This design was run with a modified .lib file in place of the original IHP SG13G2 PDK's. Gate delays, capacitances and power were changed (see the excerpt below), so these are not the results of the original IHP SG13G2. The PDK's .lef, .gds and wire RC files are unchanged.

`src/rtl/jtcps2_objdma.sv`:
```
// jtcps2_objdma: object-table DMA, copies the active object RAM bank into the OBJ table at VBLANK.
// Ports: clk/rstn (async active-low), cen (state-change enable), LVBL (active-low vblank),
// obank (bank select), busreq/busack (68000 bus arbitration), ram_cs/ram_addr/ram_data/ram_ok
// (object RAM read port), tbl_we/tbl_addr/tbl_din (OBJ table write port), busy (request to
// release), obj_cnt (words written by the last transfer).
// Optional macro JTCPS2_OBJDMA_TIMEOUT_EN adds a REQ timeout and a sticky timeout output.
module jtcps2_objdma #(
    parameter int WORDS = 1024,
    parameter int AW    = 10
) (
    input  logic          clk,
    input  logic          rstn,
    input  logic          cen,
    input  logic          LVBL,
    input  logic          obank,
    output logic          busreq,
    input  logic          busack,
    output logic          ram_cs,
    output logic [12:0]   ram_addr,
    input  logic [15:0]   ram_data,
    input  logic          ram_ok,
    output logic          tbl_we,
    output logic [AW-1:0] tbl_addr,
    output logic [15:0]   tbl_din,
    output logic          busy,
    output logic [AW:0]   obj_cnt
`ifdef JTCPS2_OBJDMA_TIMEOUT_EN
    ,
    output logic          timeout
`endif
);

    typedef enum logic [2:0] {IDLE, REQ, READ, WRITE, DONE} state_t;

    state_t        st;
    logic          lvbl_l, pending, bank_lat, armed, last;
    logic [AW-1:0] idx;
    logic          marker;
`ifdef JTCPS2_OBJDMA_TIMEOUT_EN
    logic [7:0]    tmr;
`endif

    // End-of-list word: second word of an object with 0xFF in its high byte
    assign marker = idx[1:0] == 2'b01 && ram_data[15:8] == 8'hFF;

    always_ff @(posedge clk or negedge rstn) begin
        if (!rstn) begin
            st       <= IDLE;
            lvbl_l   <= 1'b0;
            pending  <= 1'b0;
            bank_lat <= 1'b0;
            armed    <= 1'b0;
            last     <= 1'b0;
            idx      <= '0;
            busreq   <= 1'b0;
            ram_cs   <= 1'b0;
            ram_addr <= '0;
            tbl_we   <= 1'b0;
            tbl_addr <= '0;
            tbl_din  <= '0;
            busy     <= 1'b0;
            obj_cnt  <= '0;
`ifdef JTCPS2_OBJDMA_TIMEOUT_EN
            tmr      <= '0;
            timeout  <= 1'b0;
`endif
        end else begin
            lvbl_l <= LVBL;
            tbl_we <= 1'b0;
            if (lvbl_l && !LVBL && !busy) pending <= 1'b1;
            // Read strobe is held through the table write clock, then released
            if (st == WRITE) ram_cs <= 1'b0;
            if (cen) begin
                case (st)
                    IDLE: if (pending) begin
                        st       <= REQ;
                        pending  <= 1'b0;
                        bank_lat <= obank;
                        busreq   <= 1'b1;
                        busy     <= 1'b1;
`ifdef JTCPS2_OBJDMA_TIMEOUT_EN
                        tmr      <= '0;
`endif
                    end
                    REQ: begin
                        if (busack) begin
                            st       <= READ;
                            idx      <= '0;
                            ram_cs   <= 1'b1;
                            ram_addr <= {bank_lat, 12'd0};
                            armed    <= 1'b0;
                        end
`ifdef JTCPS2_OBJDMA_TIMEOUT_EN
                        else if (tmr == 8'd254) begin
                            st      <= IDLE;
                            busreq  <= 1'b0;
                            busy    <= 1'b0;
                            timeout <= 1'b1;
                        end else tmr <= tmr + 8'd1;
`endif
                    end
                    READ: begin
                        // armed skips the first cen so a stale ok from the previous word is not taken
                        if (!busack) begin
                            st      <= DONE;
                            busreq  <= 1'b0;
                            ram_cs  <= 1'b0;
                            obj_cnt <= (AW+1)'(idx);
                        end else if (!armed) armed <= 1'b1;
                        else if (ram_ok) begin
                            st       <= WRITE;
                            tbl_we   <= 1'b1;
                            tbl_addr <= idx;
                            tbl_din  <= ram_data;
                            last     <= marker || idx == AW'(WORDS-1);
                        end
                    end
                    WRITE: begin
                        if (!busack || last) begin
                            st      <= DONE;
                            busreq  <= 1'b0;
                            ram_cs  <= 1'b0;
                            obj_cnt <= (AW+1)'(idx) + (AW+1)'(1);
                        end else begin
                            st       <= READ;
                            idx      <= idx + AW'(1);
                            ram_cs   <= 1'b1;
                            ram_addr <= {bank_lat, 12'(idx + AW'(1))};
                            armed    <= 1'b0;
                        end
                    end
                    DONE: if (!busack) begin
                        st   <= IDLE;
                        busy <= 1'b0;
                    end
                    default: st <= IDLE;
                endcase
            end
        end
    end

endmodule
```
`config.mk`:
```
export PLATFORM = ihp-sg13g2
export DESIGN_NAME = jtcps2_objdma
export DESIGN_NICKNAME = d
export VERILOG_FILES = /design/src/rtl/jtcps2_objdma.sv
export SDC_FILE = /design/constraint.sdc
export NUM_CORES = 1
export LEC_CHECK = 0
export ABC_AREA = 0
export BUFFER_PORTS_ARGS = -buffer_cell sg13g2_buf_2
export CORE_MARGIN = 18
export CORE_UTILIZATION = 48
export CTS_CLUSTER_DIAMETER = 120
export CTS_CLUSTER_SIZE = 4
export DETAILED_ROUTE_END_ITERATION = 7
export GPL_TIMING_DRIVEN = 0
export HOLD_SLACK_MARGIN = 0.15
export LIB_FILES = /design/modified/sg13g2_stdcell_typ_1p20V_25C.lib
export PLACE_DENSITY = 0.87
export SETUP_SLACK_MARGIN = 0.4
export SLEW_MARGIN = 20
export SYNTH_ARGS = -nofsm -noshare
export SYNTH_HDL_FRONTEND = slang
export SYNTH_SLANG_ARGS = --single-unit
```
`constraint.sdc`:
```
create_clock -name clk -period 1.68 [get_ports clk]
set_input_delay 0.336 -clock clk [delete_from_list [all_inputs] [get_ports clk]]
set_output_delay 0.336 -clock clk [all_outputs]
set_load 0.01 [all_outputs]
```
`ihp-sg13g2_excerpts/config.mk`:
```
# Excerpt of ihp-sg13g2/config.mk
# The design's config.mk overrides what is set with ?=.
export DONT_USE_CELLS += \
sg13g2_lgcp_1 \
sg13g2_sighold \
sg13g2_slgcp_1 \
sg13g2_dfrbp_2
export IO_PLACER_V ?= Metal2
export IO_PLACER_H ?= Metal3
export CORE_MARGIN ?= 17.5
export PLACE_DENSITY ?= 0.65
export MIN_ROUTING_LAYER    ?= Metal2
export MAX_ROUTING_LAYER    ?= Metal5
```
`ihp-sg13g2_excerpts/tech.lef`:
```
# Excerpt of ihp-sg13g2/lef/sg13g2_tech.lef
LAYER Metal2
  TYPE ROUTING ;
  DIRECTION VERTICAL ;
  PITCH 0.48 ;
  WIDTH 0.20 ;
END Metal2
LAYER Metal3
  TYPE ROUTING ;
  DIRECTION HORIZONTAL ;
  PITCH 0.42 ;
  WIDTH 0.20 ;
END Metal3
LAYER Metal4
  TYPE ROUTING ;
  DIRECTION VERTICAL ;
  PITCH 0.48 ;
  WIDTH 0.20 ;
END Metal4
LAYER Metal5
  TYPE ROUTING ;
  DIRECTION HORIZONTAL ;
  PITCH 0.42 ;
  WIDTH 0.20 ;
END Metal5
# Excerpt of ihp-sg13g2/lef/sg13g2_stdcell.lef
SITE CoreSite
  CLASS CORE ;
  SIZE 0.48 BY 3.78 ;
END CoreSite
```
`ihp-sg13g2_excerpts/setRC.tcl`:
```
# Excerpt of ihp-sg13g2/setRC.tcl
# kohm/um and pF/um, for estimates until the routed wires are extracted.
set_layer_rc -layer Metal2 -resistance 2.53519E-03 -capacitance 1.69121E-04
set_layer_rc -layer Metal3 -resistance 1.54329E-03 -capacitance 1.82832E-04
set_layer_rc -layer Metal4 -resistance 6.31424E-04 -capacitance 1.66454E-04
set_layer_rc -layer Metal5 -resistance 6.84051E-04 -capacitance 8.57431E-05
set_wire_rc -signal -resistance 2.07259E-03 -capacitance 1.73072E-04
set_wire_rc -clock -resistance 2.48603E-03 -capacitance 1.44812E-04
```
`ihp-sg13g2_excerpts/modified/cells.lib`:
```
/* Modified .lib (not the original IHP SG13G2 values) */
/* An excerpt, not the whole library; the values are the modified ones that the flow read. It holds,
   for a selection of cell families, the type with the most instances after synthesis (run 1). Some
   cells of the worst setup path after layout (run 1) are included. Delay tables are given for some
   arcs of that path, cut to the rows and columns near its slews and loads. Further tables are
   examples, with their first few index points only. Other cells, attributes and tables are omitted.
   */
/* /design/modified/sg13g2_stdcell_typ_1p20V_25C.lib (modified) */
library (sg13g2_stdcell_typ_1p20V_25C) {
  delay_model : table_lookup;
  capacitive_load_unit (1,pf);
  leakage_power_unit : "1pW";
  time_unit : "1ns";
  voltage_unit : "1V";
  input_threshold_pct_fall : 50;
  input_threshold_pct_rise : 50;
  nom_voltage : 1.2;
  output_threshold_pct_fall : 50;
  output_threshold_pct_rise : 50;
  slew_lower_threshold_pct_fall : 20;
  slew_lower_threshold_pct_rise : 20;
  slew_upper_threshold_pct_fall : 80;
  slew_upper_threshold_pct_rise : 80;
  power_lut_template (POWER_7x7ds1) {
    variable_1 : input_transition_time;
    variable_2 : total_output_net_capacitance;
  }
  lu_table_template (TIMING_DELAY_7x7ds1) {
    variable_1 : input_net_transition;
    variable_2 : total_output_net_capacitance;
  }
  power_lut_template (passive_POWER_7x1ds1) {
    variable_1 : input_transition_time;
  }
  cell (sg13g2_a21oi_1) {
    area : 9.072;
    cell_leakage_power : 151.11;
    pin (Y) {
      direction : "output";
      function : "!((A1*A2)+B1)";
      timing () {
        related_pin : "A1";
        timing_sense : negative_unate;
        timing_type : combinational;
        cell_rise (TIMING_DELAY_7x7ds1) {
          index_1 ("0.0186, 0.0966, 0.174");
          index_2 ("0.001, 0.0234");
          values ( \
            "0.0816237, 0.310943", \
            "0.126407, 0.367422", \
            "0.150922, 0.414906" \
          );
        }
      }
    }
    pin (A1) {
      direction : "input";
      capacitance : 0.00424963;
    }
    pin (A2) {
      direction : "input";
      capacitance : 0.00429978;
    }
    pin (B1) {
      direction : "input";
      capacitance : 0.00405839;
    }
  }
  cell (sg13g2_and4_1) {
    area : 14.5152;
    cell_leakage_power : 115.451;
    pin (X) {
      direction : "output";
      function : "(A*B*C*D)";
      timing () {
        related_pin : "A";
        timing_sense : positive_unate;
        timing_type : combinational;
        cell_rise (TIMING_DELAY_7x7ds1) {
          index_1 ("0.0186, 0.0966, 0.174");
          index_2 ("0.001, 0.0234");
          values ( \
            "0.13654, 0.23598", \
            "0.172632, 0.272896", \
            "0.20211, 0.303474" \
          );
        }
      }
    }
    pin (A) {
      direction : "input";
      capacitance : 0.00239347;
    }
    pin (B) {
      direction : "input";
      capacitance : 0.00252075;
    }
    pin (C) {
      direction : "input";
      capacitance : 0.0025161;
    }
    pin (D) {
      direction : "input";
      capacitance : 0.00252414;
    }
  }
  cell (sg13g2_buf_2) {
    area : 9.072;
    cell_leakage_power : 237.824;
    pin (X) {
      direction : "output";
      function : "A";
    }
    pin (A) {
      direction : "input";
      capacitance : 0.00361458;
    }
  }
  cell (sg13g2_buf_4) {
    area : 14.5152;
    pin (X) {
      direction : "output";
      function : "A";
      timing () {
        related_pin : "A";
        timing_sense : positive_unate;
        timing_type : combinational;
        cell_fall (TIMING_DELAY_7x7ds1) {
          index_1 ("0.174, 0.3294");
          index_2 ("0.001, 0.0936, 0.156");
          values ( \
            "0.194259, 0.299241, 0.35468", \
            "0.249045, 0.361583, 0.417214" \
          );
        }
      }
    }
    pin (A) {
      direction : "input";
      capacitance : 0.00510897;
    }
  }
  cell (sg13g2_dfrbpq_1) {
    area : 48.9888;
    cell_leakage_power : 566.673;
    pin (Q) {
      direction : "output";
      function : "IQ";
    }
    pin (CLK) {
      direction : "input";
      capacitance : 0.00290816;
      internal_power () {
        rise_power (passive_POWER_7x1ds1) {
          index_1 ("0.0186, 0.0966");
          values ( \
            "0.0142504, 0.013752" \
          );
        }
      }
    }
    pin (D) {
      direction : "input";
      capacitance : 0.0014906;
    }
    pin (RESET_B) {
      direction : "input";
      capacitance : 0.00534099;
    }
    ff (IQ,IQN) {
      clear : "RESET_B'";
      clocked_on : "CLK";
      next_state : "D";
    }
  }
  cell (sg13g2_dfrbpq_2) {
    area : 50.8032;
    pin (Q) {
      direction : "output";
      function : "IQ";
      timing () {
        related_pin : "CLK";
        timing_sense : non_unate;
        timing_type : rising_edge;
        cell_fall (TIMING_DELAY_7x7ds1) {
          index_1 ("0.0186, 0.0966, 0.174");
          index_2 ("0.001, 0.0468");
          values ( \
            "0.200155, 0.275003", \
            "0.245248, 0.320009", \
            "0.275626, 0.350381" \
          );
        }
      }
    }
    pin (CLK) {
      direction : "input";
      capacitance : 0.00291801;
    }
    pin (D) {
      direction : "input";
      capacitance : 0.00149444;
    }
    pin (RESET_B) {
      direction : "input";
      capacitance : 0.00538726;
    }
    ff (IQ,IQN) {
      clear : "RESET_B'";
      clocked_on : "CLK";
      next_state : "D";
    }
  }
  cell (sg13g2_inv_1) {
    area : 5.4432;
    cell_leakage_power : 54.1828;
    pin (Y) {
      direction : "output";
      function : "!(A)";
      timing () {
        related_pin : "A";
        timing_sense : negative_unate;
        timing_type : combinational;
        cell_rise (TIMING_DELAY_7x7ds1) {
          index_1 ("0.0186, 0.0966");
          index_2 ("0.001, 0.0234");
          values ( \
            "0.0345487, 0.142627", \
            "0.0669201, 0.213997" \
          );
        }
      }
    }
    pin (A) {
      direction : "input";
      capacitance : 0.00384238;
    }
  }
  cell (sg13g2_mux2_1) {
    area : 18.144;
    cell_leakage_power : 194.608;
    pin (X) {
      direction : "output";
      function : "(!S*A0)+(S*A1)";
      timing () {
        related_pin : "A0";
        timing_sense : positive_unate;
        timing_type : combinational;
        cell_rise (TIMING_DELAY_7x7ds1) {
          index_1 ("0.0186, 0.0966, 0.174");
          index_2 ("0.001, 0.0234");
          values ( \
            "0.120532, 0.228273", \
            "0.174713, 0.282962", \
            "0.211583, 0.321194" \
          );
        }
      }
      internal_power () {
        related_pin : "S";
        rise_power (POWER_7x7ds1) {
          index_1 ("0.0186, 0.0966");
          index_2 ("0.001, 0.0234");
          values ( \
            "0.010166, 0.0105923", \
            "0.0100637, 0.0104683" \
          );
        }
      }
    }
    pin (A0) {
      direction : "input";
      capacitance : 0.00386496;
    }
    pin (A1) {
      direction : "input";
      capacitance : 0.00400961;
    }
    pin (S) {
      direction : "input";
      capacitance : 0.00701993;
    }
  }
  cell (sg13g2_nand2_1) {
    area : 7.2576;
    cell_leakage_power : 63.3716;
    pin (Y) {
      direction : "output";
      function : "!(A*B)";
    }
    pin (A) {
      direction : "input";
      capacitance : 0.00300137;
    }
    pin (B) {
      direction : "input";
      capacitance : 0.00309724;
    }
  }
  cell (sg13g2_nand3_1) {
    area : 9.072;
    pin (Y) {
      direction : "output";
      function : "!(A*B*C)";
      timing () {
        related_pin : "B";
        timing_sense : negative_unate;
        timing_type : combinational;
        cell_fall (TIMING_DELAY_7x7ds1) {
          index_1 ("0.3294, 0.6408");
          index_2 ("0.001, 0.0234, 0.039");
          values ( \
            "0.194853, 0.502899, 0.669951", \
            "0.24704, 0.644973, 0.838806" \
          );
        }
      }
    }
    pin (A) {
      direction : "input";
      capacitance : 0.00299496;
    }
    pin (B) {
      direction : "input";
      capacitance : 0.00312987;
    }
    pin (C) {
      direction : "input";
      capacitance : 0.00309834;
    }
  }
  cell (sg13g2_nor2_1) {
    area : 7.2576;
    cell_leakage_power : 99.5082;
    pin (Y) {
      direction : "output";
      function : "!(A+B)";
    }
    pin (A) {
      direction : "input";
      capacitance : 0.00459143;
    }
    pin (B) {
      direction : "input";
      capacitance : 0.00440778;
    }
  }
  cell (sg13g2_nor3_2) {
    area : 16.3296;
    pin (Y) {
      direction : "output";
      function : "!(A+B+C)";
      timing () {
        related_pin : "C";
        timing_sense : negative_unate;
        timing_type : combinational;
        cell_rise (TIMING_DELAY_7x7ds1) {
          index_1 ("0.0186, 0.0966");
          index_2 ("0.001, 0.0468");
          values ( \
            "0.0731507, 0.400571", \
            "0.109853, 0.446886" \
          );
        }
      }
    }
    pin (A) {
      direction : "input";
      capacitance : 0.00869713;
    }
    pin (B) {
      direction : "input";
      capacitance : 0.00868522;
    }
    pin (C) {
      direction : "input";
      capacitance : 0.00841349;
    }
  }
  cell (sg13g2_o21ai_1) {
    area : 9.072;
    cell_leakage_power : 96.2464;
    pin (Y) {
      direction : "output";
      function : "!((A1+A2)*B1)";
      timing () {
        related_pin : "A1";
        timing_sense : negative_unate;
        timing_type : combinational;
        cell_rise (TIMING_DELAY_7x7ds1) {
          index_1 ("0.0966, 0.174, 0.3294, 0.6408");
          index_2 ("0.001, 0.0234");
          values ( \
            "0.154464, 0.414772", \
            "0.184492, 0.459699", \
            "0.227092, 0.541924", \
            "0.28684, 0.678833" \
          );
        }
      }
      internal_power () {
        related_pin : "B1";
        rise_power (POWER_7x7ds1) {
          index_1 ("0.0186, 0.0966");
          index_2 ("0.001, 0.0234");
          values ( \
            "0.00212315, 0.002767", \
            "0.00193088, 0.00247109" \
          );
        }
      }
    }
    pin (A1) {
      direction : "input";
      capacitance : 0.00468645;
    }
    pin (A2) {
      direction : "input";
      capacitance : 0.00464343;
    }
    pin (B1) {
      direction : "input";
      capacitance : 0.00446139;
    }
  }
  cell (sg13g2_or2_1) {
    area : 9.072;
    cell_leakage_power : 120.64;
    pin (X) {
      direction : "output";
      function : "(A+B)";
      timing () {
        related_pin : "A";
        timing_sense : positive_unate;
        timing_type : combinational;
        cell_rise (TIMING_DELAY_7x7ds1) {
          index_1 ("0.0186, 0.0966, 0.174");
          index_2 ("0.001, 0.0234, 0.039");
          values ( \
            "0.10766, 0.233671, 0.316628", \
            "0.178643, 0.305653, 0.388712", \
            "0.224419, 0.35309, 0.43607" \
          );
        }
      }
    }
    pin (A) {
      direction : "input";
      capacitance : 0.00318469;
    }
    pin (B) {
      direction : "input";
      capacitance : 0.00296328;
    }
  }
  cell (sg13g2_tielo) {
    area : 7.2576;
    cell_leakage_power : 40.4936;
    pin (L_LO) {
      direction : "output";
      function : "0";
    }
  }
  cell (sg13g2_xnor2_1) {
    area : 14.5152;
    cell_leakage_power : 157.761;
    pin (Y) {
      direction : "output";
      function : "!(A^B)";
      timing () {
        related_pin : "A";
        timing_sense : non_unate;
        timing_type : combinational;
        cell_rise (TIMING_DELAY_7x7ds1) {
          index_1 ("0.0186, 0.0966");
          index_2 ("0.001, 0.0234");
          values ( \
            "0.0630995, 0.216241", \
            "0.0950478, 0.253556" \
          );
        }
      }
    }
    pin (A) {
      direction : "input";
      capacitance : 0.00607153;
    }
    pin (B) {
      direction : "input";
      capacitance : 0.00549537;
    }
  }
}
```
(results with the modified .lib)
Use of the excerpt's cells after synthesis (run 1):

Cells by type
* dfrbpq_1: count 61, total area 2988.3 µm²
* mux2_1: count 30, total area 544.3 µm²
* o21ai_1: count 24, total area 217.7 µm²
* a21oi_1: count 23, total area 208.7 µm²
* nor2_1: count 22, total area 159.7 µm²
* inv_1: count 12, total area 65.3 µm²
* nand2_1: count 10, total area 72.6 µm²
* xnor2_1: count 9, total area 130.6 µm²
* buf_2: count 7, total area 63.5 µm²
* nand3_1: count 6, total area 54.4 µm²
* or2_1: count 4, total area 36.3 µm²
* buf_4: count 3, total area 43.5 µm²
* and4_1: count 2, total area 29.0 µm²
* nor3_2: count 1, total area 16.3 µm²
* tielo: count 1, total area 7.3 µm²
* other types (16): count 46, total area 509.8 µm²
* total: count 261, total area 5147.4 µm²

Worst setup path after layout (run 1), arc by arc:

Extracted parasitics: loads include the wires, and delays are computed at the effective capacitance, not at the whole load.

* kind: flip-flop to flip-flop
* clock arrival at the launching flip-flop: 0.6365 ns

Arc by arc
* dfrbpq_2: pins CLK->Q, transitions rise->fall, wire delay to the input 0.0000 ns, input slew 0.0678 ns, output load 0.0198 pF, arc delay 0.2590 ns, output arrival 0.8955 ns
* buf_8: pins A->X, transitions fall->fall, wire delay to the input 0.0004 ns, input slew 0.0515 ns, output load 0.0225 pF, arc delay 0.1347 ns, output arrival 1.0306 ns
* nand3b_1: pins A_N->Y, transitions fall->fall, wire delay to the input 0.0002 ns, input slew 0.0385 ns, output load 0.0100 pF, arc delay 0.2274 ns, output arrival 1.2581 ns
* buf_4: pins A->X, transitions fall->fall, wire delay to the input 0.0001 ns, input slew 0.1860 ns, output load 0.0296 pF, arc delay 0.2309 ns, output arrival 1.4892 ns
* buf_8: pins A->X, transitions fall->fall, wire delay to the input 0.0003 ns, input slew 0.0650 ns, output load 0.0222 pF, arc delay 0.1445 ns, output arrival 1.6340 ns
* buf_8: pins A->X, transitions fall->fall, wire delay to the input 0.0002 ns, input slew 0.0391 ns, output load 0.0141 pF, arc delay 0.1208 ns, output arrival 1.7550 ns
* buf_2: pins A->X, transitions fall->fall, wire delay to the input 0.0001 ns, input slew 0.0336 ns, output load 0.0162 pF, arc delay 0.1380 ns, output arrival 1.8931 ns
* nor3_2: pins C->Y, transitions fall->rise, wire delay to the input 0.0002 ns, input slew 0.0578 ns, output load 0.0277 pF, arc delay 0.2853 ns, output arrival 2.1786 ns
* nand3_1: pins B->Y, transitions rise->fall, wire delay to the input 0.0005 ns, input slew 0.3383 ns, output load 0.0067 pF, arc delay 0.2757 ns, output arrival 2.4548 ns
* o21ai_1: pins A1->Y, transitions fall->rise, wire delay to the input 0.0001 ns, input slew 0.1882 ns, output load 0.0066 pF, arc delay 0.2576 ns, output arrival 2.7125 ns

* arrival: 2.7125 ns
* required time: 2.1251 ns
* setup slack: -0.5875 ns

(results with the modified .lib)
==> summary.md, run 1 <==
| Metric | Value |
|---|---|
| Outcome | `complete, but fails checks` |
| Violated checks | `max-fanout violations, negative setup slack` |
| Die area | `0.0195 sq mm` |
| Via/cell ratio | `6.05` |
| DRT Metal2 WL | `8570 microns` |
| Area growth from synthesis to final layout | `74.6%` |
| Most frequent CP cell | `buf_8` |
| Multi-input gate area in the final layout | `0.00203 sq mm` |
| Number of distinct library cell variants in the gate-level netlist after synthesis | `31` |
| Top Usage Layer GRT | `Metal2` |
| First-pass GRT wire length | `21,200 microns` |
| Die height | `140 microns` |
| Number of fill cells | `295` |
| Vias in the first global route | `3,008` |
| Setup ws final | `-0.587 ns` |
| Max Root-Sink Buffers | `2` |
| Hold EP | `st[1]$_DFFE_PN0P_` |
| CTS tree | `done` |
| Final hold violation count | `0` |
| Final antenna diode count | `0` |
| Power share of the combinational group | `32.2%` |
| Width of the die | `140 microns` |
| Number of placement rows | `27` |
| Global-route Metal4 utilization | `0.627%` |
| Count of H-tree levels built during CTS | `4` |
| Average detailed-routed wire length per instance | `30.8 microns` |
| Type of destination of the critical path | `flip-flop` |
| Start point of the worst hold path | `cen` |
| Reg2reg setup slack | `-0.59 ns` |
| Gate count of the mapped netlist | `261` |
| Delay of the slowest cell on the worst path | `0.29 ns` |
| Global-route congestion overflow total | `0` |
| Final worst path period share | `135%` |
| Synth Register Bits | `61` |
| Largest net degree at the start of global routing | `17` |
| Syn nets | `284` |
| Part of the power in registers | `47.7%` |
| Worst Path Buf+Inv | `5` |
| Metal2 usage in global routing | `27.3%` |
| Setup tns final | `-22.54 ns` |
| Top achievable clock speed | `441 MHz` |
| Headroom to the max-slew limit | `77.7%` |
| Number of antenna violations at the first check in global routing | `0` |
| Share of power burned in the clock network | `20.1%` |
| Detail Route Antenna Nets | `0` |
| Period minus WS final | `2.27 ns` |
| Routed Wire Length | `15,700 microns` |
| Power Dens Cells | `839 mW/mm^2` |
| Cell area after synthesis | `0.00515 sq mm` |
| Ordered list of cells on the worst path | `buf_8 -> nand3b_1 -> buf_4 -> buf_8 -> buf_8 -> buf_2 -> nor3_2 -> nand3_1 -> o21ai_1` |
| Sequential standard cell area | `0.00307 sq mm` |
| Cts bufs inserted | `17` |
| Clk Latency, worst-skew pair | `0.64 ns` |
| Cell taking the most area after synthesis | `dfrbpq_1` |
| Overall global routing resource usage | `9.86%` |
| Reported max-cap violation count | `0` |
| Critical R2R Capture | `idx[2]$_DFFE_PN0P_` |
| Number of design rule violations left after detail routing | `0` |
| Final Slew Violations | `0` |
| Amount of wire on Metal3 after detailed routing | `5580 microns` |
| Class of the tightest hold or removal check | `in -> reg` |
| Core Region | `0.0105 sq mm` |
| Critical-path maximum fanout | `4` |
| Count of buffers from port buffering | `75` |
| Slew @ Worst Pin | `0.560 ns` |
| Top post-synthesis cells by area | `dfrbpq_1 58%, mux2_1 11%, o21ai_1 4.2%` |
| Fraction of final layout cells sized beyond drive strength 1 | `43.7%` |
| Placed Instances | `360` |
| Leakage power of the design | `234 nW` |
| Ports placed on the boundary | `77` |
| Final setup viols | `56` |
| Hold-critical path depth | `3` |
| Count of cells along the worst register-to-register path | `9` |
| Final Wtd Congestion | `0.505` |
| Startpoint kind of the worst setup timing path | `flip-flop` |
| Placement Setup Slack | `-1.58 ns` |
| Data required time at the worst endpoint | `2.13 ns` |
| Net Sw Power | `1.75 mW` |
| Sequential area share after synthesis | `58.1%` |
| NumNets Final | `520` |
| Internal Power | `5.79 mW` |
| Yosys warning count | `1` |
| Metal4 WL | `1520 microns` |
| Clock transition at the registers of the reported paths | `0.07 ns` |
| Final Skew | `0.0101 ns` |
| Metal3 Track Usage GR | `13.4%` |
| Post-synthesis average cell area | `19.7 sq um` |
| Detailed router's first-iteration violation count | `316` |
| Startpoint of the lowest-slack register-to-register path | `st[2]$_DFFE_PN0P_` |
| TritonRoute pass-1 iters | `4` |
| Number of max-fanout violations in the final report | `1` |
| IR Drop Worst-Case VDD | `11.9 mV` |
| Cell with the largest stage delay on the worst path | `nor3_2` |
| RSZ-0062 raised after global routing | `yes` |
| DP HPWL | `8060 microns` |
| Clock tree sinks | `61` |
| Number of tapcells | `0` |
| Initial Utilization | `48.9%` |
| Setup Crit Path Kind | `reg -> reg` |
| Root buf cell | `buf_4` |
| Data arrival time of the worst path | `2.71 ns` |
| Via count | `3,085` |
| CP delay by family, top | `simple AND/OR/NAND/NOR gates` |
| Final Non-Filler Cells | `510` |
| Net switching share of the total power | `23.2%` |
| Fraction of post-synthesis cell area in the top cell type by area | `58.1%` |
per-stage QoR:
stage               total power, mW  hold slack [ns]  util [%]  cell area, sq um
finish                         7.54            0.228      85.3              8980
global route                   7.80            0.222      85.3              8980
CTS                            7.05            0.188      79.9              8420
detailed placement             4.77            0.430      58.9              6210
global placement               4.68            0.400      57.3              6030
floorplan                      4.23            0.375         -              5350
worst max-delay path by stage:
| stage | cells after the start | end | from |
|---|---|---|---|
| detailed placement | 9 | tbl_addr[3]$_DFFE_PN0P_ | st[2]$_DFFE_PN0P_ |
| global route | 9 | idx[2]$_DFFE_PN0P_ | st[2]$_DFFE_PN0P_ |
| CTS | 9 | idx[5]$_DFFE_PN0P_ | st[2]$_DFFE_PN0P_ |
| floorplan | 5 | obj_cnt[10]$_DFFE_PN0P_ | idx[6]$_DFFE_PN0P_ |
| global placement | 6 | tbl_din[8]$_DFFE_PN0P_ | cen |
| finish | 9 | idx[2]$_DFFE_PN0P_ | st[2]$_DFFE_PN0P_ |
cell type report:
class | instances | area share, %
Tie cell | 1 | 0.0808
Timing Repair Buffer | 217 | 32.7
Clock buffer | 32 | 5.57
Multi-Input combinational cell | 168 | 22.6
Buffer | 19 | 4.00
Sequential cell | 61 | 34.2
Inverter | 12 | 0.808
placed cells by master, fill, tap and decap left out, types with 9 or more instances in the layout:
cell type / netlist / routed
a21oi_2: 1 / 9
a21oi_1: 23 / 15
dfrbpq_2: 0 / 45
buf_2: 7 / 52
dfrbpq_1: 61 / 16
xnor2_1: 9 / 9
buf_1: 7 / 107
inv_1: 12 / 10
buf_8: 2 / 76
mux2_1: 30 / 30
o21ai_1: 24 / 24
dlygate4sd3_1: 0 / 19
nor2_2: 0 / 14
tightest hold or removal path, cell delays in order:
cell and delay (ns):
buf_2 0.15, a21oi_1 0.21, a21oi_1 0.10
per-layer routing:
metal | vias to the layer above | part of all wire [%]
Metal2 | 1450 | 54
Metal4 | 6 | 9.7
Metal3 | 195 | 35
Metal5 | - | 0.41
Metal1 | 1434 | -
cells by family after synthesis:
family / synth area share (%)
AOI/OAI and AO/OA: 9.52
xor gates and xnor gates: 2.82
and+or+nand+nor: 13.6
muxes: 10.6
DFF: 58.1
buffers and inverters: 5.25
other: 0.141
cells in the mapped netlist:
cell,number
a21o_1,3
a21oi_1,23
a21oi_2,1
a22oi_1,1
and2_1,2
and4_1,2
buf_1,7
buf_2,7
buf_4,3
buf_8,2
dfrbpq_1,61
inv_1,12
mux2_1,30
nand2_1,10
nand2b_1,3
nand3_1,6
nand3b_1,4
nand4_1,7
nor2_1,22
nor2b_1,4
nor3_1,6
nor3_2,1
nor4_1,2
nor4_2,1
o21ai_1,24
or2_1,4
or3_1,1
or4_1,1
tielo,1
xnor2_1,9
xor2_1,1
flip-flops by register name, indices dropped and copies added (netlist names), 3 cells and up:
| signal | flops |
|---|---|
| obj_cnt | 11 |
| st | 3 |
| tbl_addr | 10 |
| ram_addr | 3 |
| tbl_din | 16 |
| idx | 9 |
power by group through the flow:
| stage | registers [mW] | logic [mW] | clock network (mW) |
|---|---|---|---|
| 3_5_place_dp | 3.51 | 1.25 | 0 |
| 3_3_place_gp | 3.52 | 1.16 | 0 |
| 4_1_cts | 3.52 | 2.01 | 1.51 |
| 6_report | 3.59 | 2.43 | 1.52 |
| 2_1_floorplan | 3.55 | 0.679 | 0 |
| 5_1_grt | 3.63 | 2.57 | 1.61 |
repair_timing:
item / 4_1_cts / 5_1_grt
setup buffers: 69 / 30
setup endpoints to repair: 121 / 113
gates resized for setup: 118 / 41
pin swaps: 23 / 25
endpoints found under the hold margin: 19 / 0
hold buffers: 19 / 0
Power figures use the tool's default switching activity.
==> inputs of run 2 (changes only) <==
Settings changed: ABC_AREA 0 to 1, CORE_UTILIZATION 48 to 50.
Clock period 1.68 ns to 2.18 ns, I/O delays scaled along.
(results with the modified .lib)
==> run 2 against run 1 <==
  * The flow still finishes with violations (max-fanout violations, negative setup slack)
  * First-iteration DRC count is 45% higher
  * Cell area is 14% lower
  * Count of clock-buffer cells in the layout stayed put
  * Synthesized area is 3.2% lower
  * Critical path depth stayed put
  * Register-to-register slack better by 0.23 ns
  * Clock power is 22% lower
  * Via count is 2.7% higher
  * Sequential power is 23% lower
  * Core utilization is 6.5 points lower
  * Clock skew is 0.0012 ns lower
==> summary.md, run 2 <==
| Metric | Value |
|---|---|
| Top post-synthesis cells by area | `dfrbpq_1 60%, mux2_1 5.8%, nand2_1 5.8%` |
| Root buf cell | `buf_4` |
| Largest register by flop count | `tbl_din` |
| Cell with the largest stage delay on the worst path | `nor2b_1` |
| Clock tree sinks | `61 (unchanged)` |
| CP delay by family, top | `simple AND/OR/NAND/NOR gates` |
| Part of the power in registers | `49.8% (+2.1 points)` |
| Metal4 WL | `1830 microns (+20%)` |
| Startpoint kind of the worst setup timing path | `flip-flop` |
| Cell taking the most area after synthesis | `dfrbpq_1` |
| Global-route congestion overflow total | `0 (unchanged)` |
| Net switching share of the total power | `25.5% (+2.3 points)` |
| Cell area after synthesis | `0.00498 sq mm (-3.2%)` |
| Clock transition at the registers of the reported paths | `0.07 ns (about the same)` |
| Placed Instances | `370 (+2.8%)` |
| Syn nets | `297 (+4.6%)` |
| Final setup viols | `39 (-30%)` |
| Largest net degree at the start of global routing | `17 (unchanged)` |
| Internal Power | `4.16 mW (-28%)` |
| Number of design rule violations left after detail routing | `0 (unchanged)` |
| Amount of wire on Metal3 after detailed routing | `6060 microns (+8.6%)` |
| Initial Utilization | `51.0% (+2.1 points)` |
| Most frequent cells in the layout | `88 x buf_2, 64 x buf_1, 55 x dfrbpq_1, 33 x buf_8, 31 x o21ai_1` |
| Largest registers | `tbl_din (16), obj_cnt (11), tbl_addr (10)` |
| Yosys warning count | `1 (unchanged)` |
| Detail Route Antenna Nets | `0 (unchanged)` |
| Sequential area share after synthesis | `60.0% (+1.9 points)` |
| Number of distinct library cell variants in the gate-level netlist after synthesis | `30 (-3.2%)` |
| Class of the tightest hold or removal check | `in -> reg` |
| CTS tree | `done` |
| Metal2 usage in global routing | `29.1% (+1.8 points)` |
| Gate count of the mapped netlist | `274 (+5.0%)` |
| Die height | `136 microns (-2.7%)` |
| DP HPWL | `8120 microns (+0.71%)` |
| Number of placement rows | `26 (-3.7%)` |
| Worst Path Buf+Inv | `1 (-4)` |
| Final worst path period share | `116% (-19 points)` |
| Top achievable clock speed | `395 MHz (-11%)` |
| Overall global routing resource usage | `10.7% (+0.86 points)` |
| Count of H-tree levels built during CTS | `4 (unchanged)` |
| Top Usage Layer GRT | `Metal2` |
| Clk Latency, worst-skew pair | `0.64 ns (about the same)` |
| Net Sw Power | `1.42 mW (-19%)` |
| Final Skew | `0.00886 ns (-0.00125 ns)` |
| TritonRoute pass-1 iters | `5 (+1)` |
| Final antenna diode count | `0 (unchanged)` |
| Core Region | `0.00977 sq mm (-7.3%)` |
| Period minus WS final | `2.53 ns (+0.267 ns)` |
| Final Slew Violations | `0 (unchanged)` |
| RSZ-0062 raised after global routing | `yes` |
| Final Wtd Congestion | `0.470 (-7.0%)` |
| Headroom to the max-slew limit | `81.4% (+3.7 points)` |
| Average detailed-routed wire length per instance | `33.9 microns (+10%)` |
| Data arrival time of the worst path | `3.03 ns (+0.32 ns)` |
| Tightest hold margin | `0.203 ns (-0.0252 ns)` |
| Routed Wire Length | `16,100 microns (+2.4%)` |
| Ordered list of cells on the worst path | `and3_1 -> nand4_1 -> nor2b_1 -> buf_1 -> nand3_1 -> nand2_1 -> nand3_1 -> nand2_1 -> and2_1` |
| Data required time at the worst endpoint | `2.68 ns (+0.55 ns)` |
| Die area | `0.0184 sq mm (-5.3%)` |
| First-pass GRT wire length | `21,000 microns (-0.68%)` |
| Via/cell ratio | `6.67 (+10%)` |
| Setup tns final | `-4.34 ns (+18.20 ns)` |
| Number of tapcells | `0 (unchanged)` |
| Fraction of final layout cells sized beyond drive strength 1 | `37.3% (-6.5 points)` |
| Setup Crit Path Kind | `reg -> reg` |
| Post-synthesis average cell area | `18.2 sq um (-7.8%)` |
| Cell types with the highest counts after synthesis | `61 x dfrbpq_1, 40 x nand2_1, 31 x inv_1, 31 x o21ai_1, 18 x a21oi_1` |
| Share of power burned in the clock network | `21.2% (+1.1 points)` |
| Setup ws final | `-0.355 ns (+0.233 ns)` |
| Critical-path maximum fanout | `4 (unchanged)` |
| Post-placement cell area | `0.00585 sq mm (-5.8%)` |
| DRT Metal2 WL | `8170 microns (-4.6%)` |
| Area growth from synthesis to final layout | `54.5%` |
| Largest register FFs | `16 (unchanged)` |
| Violated checks | `max-fanout violations, negative setup slack` |
| Slew @ Worst Pin | `0.467 ns (-0.0932 ns)` |
| Number of max-fanout violations in the final report | `1 (unchanged)` |
| Delay of the slowest cell on the worst path | `0.39 ns (+0.10 ns)` |
| Most common cell after layout, fill and taps aside | `buf_2` |
| Reported max-cap violation count | `0 (unchanged)` |
| Detailed router's first-iteration violation count | `457 (+45%)` |
| Vias in the first global route | `2,869 (-4.6%)` |
| Fin area | `0.00769 sq mm (-14%)` |
| Count of buffers from port buffering | `75 (unchanged)` |
| Fraction of post-synthesis cell area in the top cell type by area | `60.0% (+1.9 points)` |
| Ports placed on the boundary | `77 (unchanged)` |
| NumNets Final | `485 (-6.7%)` |
| Prevailing post-synth register cell | `dfrbpq_1` |
| IR Drop Worst-Case VDD | `5.50 mV (-54%)` |
| Via count | `3,167 (+2.7%)` |
| Final Non-Filler Cells | `475 (-6.9%)` |
| Power Dens Cells | `725 mW/mm^2 (-14%)` |
| Synth Register Bits | `61 (unchanged)` |
| Global-route Metal4 utilization | `1.11% (+0.48 points)` |
| Outcome | `complete, but fails checks` |
| Final hold violation count | `0 (unchanged)` |
| Leakage power of the design | `211 nW (-10%)` |
| Power share of the combinational group | `29.0% (-3.2 points)` |
| Metal3 Track Usage GR | `14.5% (+1.2 points)` |
| Type of destination of the critical path | `flip-flop` |
| Most frequent cell after synthesis | `dfrbpq_1` |
| Number of antenna violations at the first check in global routing | `0 (unchanged)` |
| Width of the die | `136 microns (-2.7%)` |
| Cts bufs inserted | `17 (unchanged)` |
| Max Root-Sink Buffers | `2 (unchanged)` |
[run 2: cell count changes after synthesis, sizes merged, moves of 4 or more]
cell   change
nand2     +32
inv       +24
mux2      -14
nand3      +9
buf        -8
nor2       -8
xnor2      -8
o21ai      +7
a22oi      +6
a21oi      -5
nor3       -4
or2        -4
[run 2: repair_timing]
| action | CTS | global route |
|---|---|---|
| gates resized for setup | 75 | 20 |
| setup buffers | 46 | 10 |
| setup endpoints to repair | 57 | 58 |
| hold buffers | 15 | 2 |
| endpoints found under the hold margin | 15 | 2 |
| pin swaps | 19 | 15 |
[run 2: through the flow]
| step | total power [mW] | utilization (%) | worst slack, ns |
|---|---|---|---|
| floorplan | 3.35 | - | 0.114 |
| global placement | 3.75 | 58.4 | -0.122 |
| detailed placement | 3.82 | 59.9 | -1.05 |
| CTS | 5.33 | 76.8 | -0.0763 |
| global route | 5.76 | 78.8 | -0.447 |
| finish | 5.58 | 78.8 | -0.355 |
[run 2: final cells by class]
type                            instances  area [sq um]
Timing Repair Buffer                  169          1960
Buffer                                 11           250
Tie cell                                1          7.26
Multi-Input combinational cell        165          1740
Sequential cell                        61          3000
Fill cell                             308          2070
Inverter                               36           240
Clock buffer                           32           501
[run 2: cell families after synthesis]
kind of cell	after synthesis	share of synthesized area, %
flops	61	60.0
other cells	1	0.146
compound gates	57	10.7
mux	16	5.83
xor+xnor	1	0.291
simple gates	91	15.3
buf+inv	47	7.65
[run 2: worst min-delay path, cell delays in order]
cell     delay, ns
buf_2         0.09
inv_1         0.13
o21ai_1       0.14
[run 2: final timing paths]
kind / depth (start not counted) / from / endpoint / slack [ns]
max: 9 / idx[0]$_DFFE_PN0P_ / ram_addr[9]$_DFFE_PN0P_ / -0.35
min: 3 / ram_data[9] / tbl_din[9]$_DFFE_PN0P_ / 0.20
max reg2reg: 9 / idx[0]$_DFFE_PN0P_ / ram_addr[9]$_DFFE_PN0P_ / -0.35
min reg2reg: 2 / tbl_addr[5]$_DFFE_PN0P_ / tbl_addr[5]$_DFFE_PN0P_ / 0.44
max in group asynchronous: 5 / rstn / obj_cnt[10]$_DFFE_PN0P_ / 0.55
min in group asynchronous: 3 / rstn / obj_cnt[3]$_DFFE_PN0P_ / 0.56
[run 2: power groups by stage]
stage	clock [mW]	combinational, mW	sequential [mW]
after floorplan	0	0.548	2.80
after global placement	0	0.981	2.77
after detailed placement	0	1.04	2.78
after CTS	1.16	1.42	2.75
after global routing	1.24	1.71	2.80
final	1.18	1.62	2.78
[run 2: layer usage]
layer | share of wire (%) | vias to the layer above
Metal5 | 0.30 | -
Metal4 | 11 | 7
Metal3 | 38 | 284
Metal2 | 51 | 1523
Metal1 | - | 1353
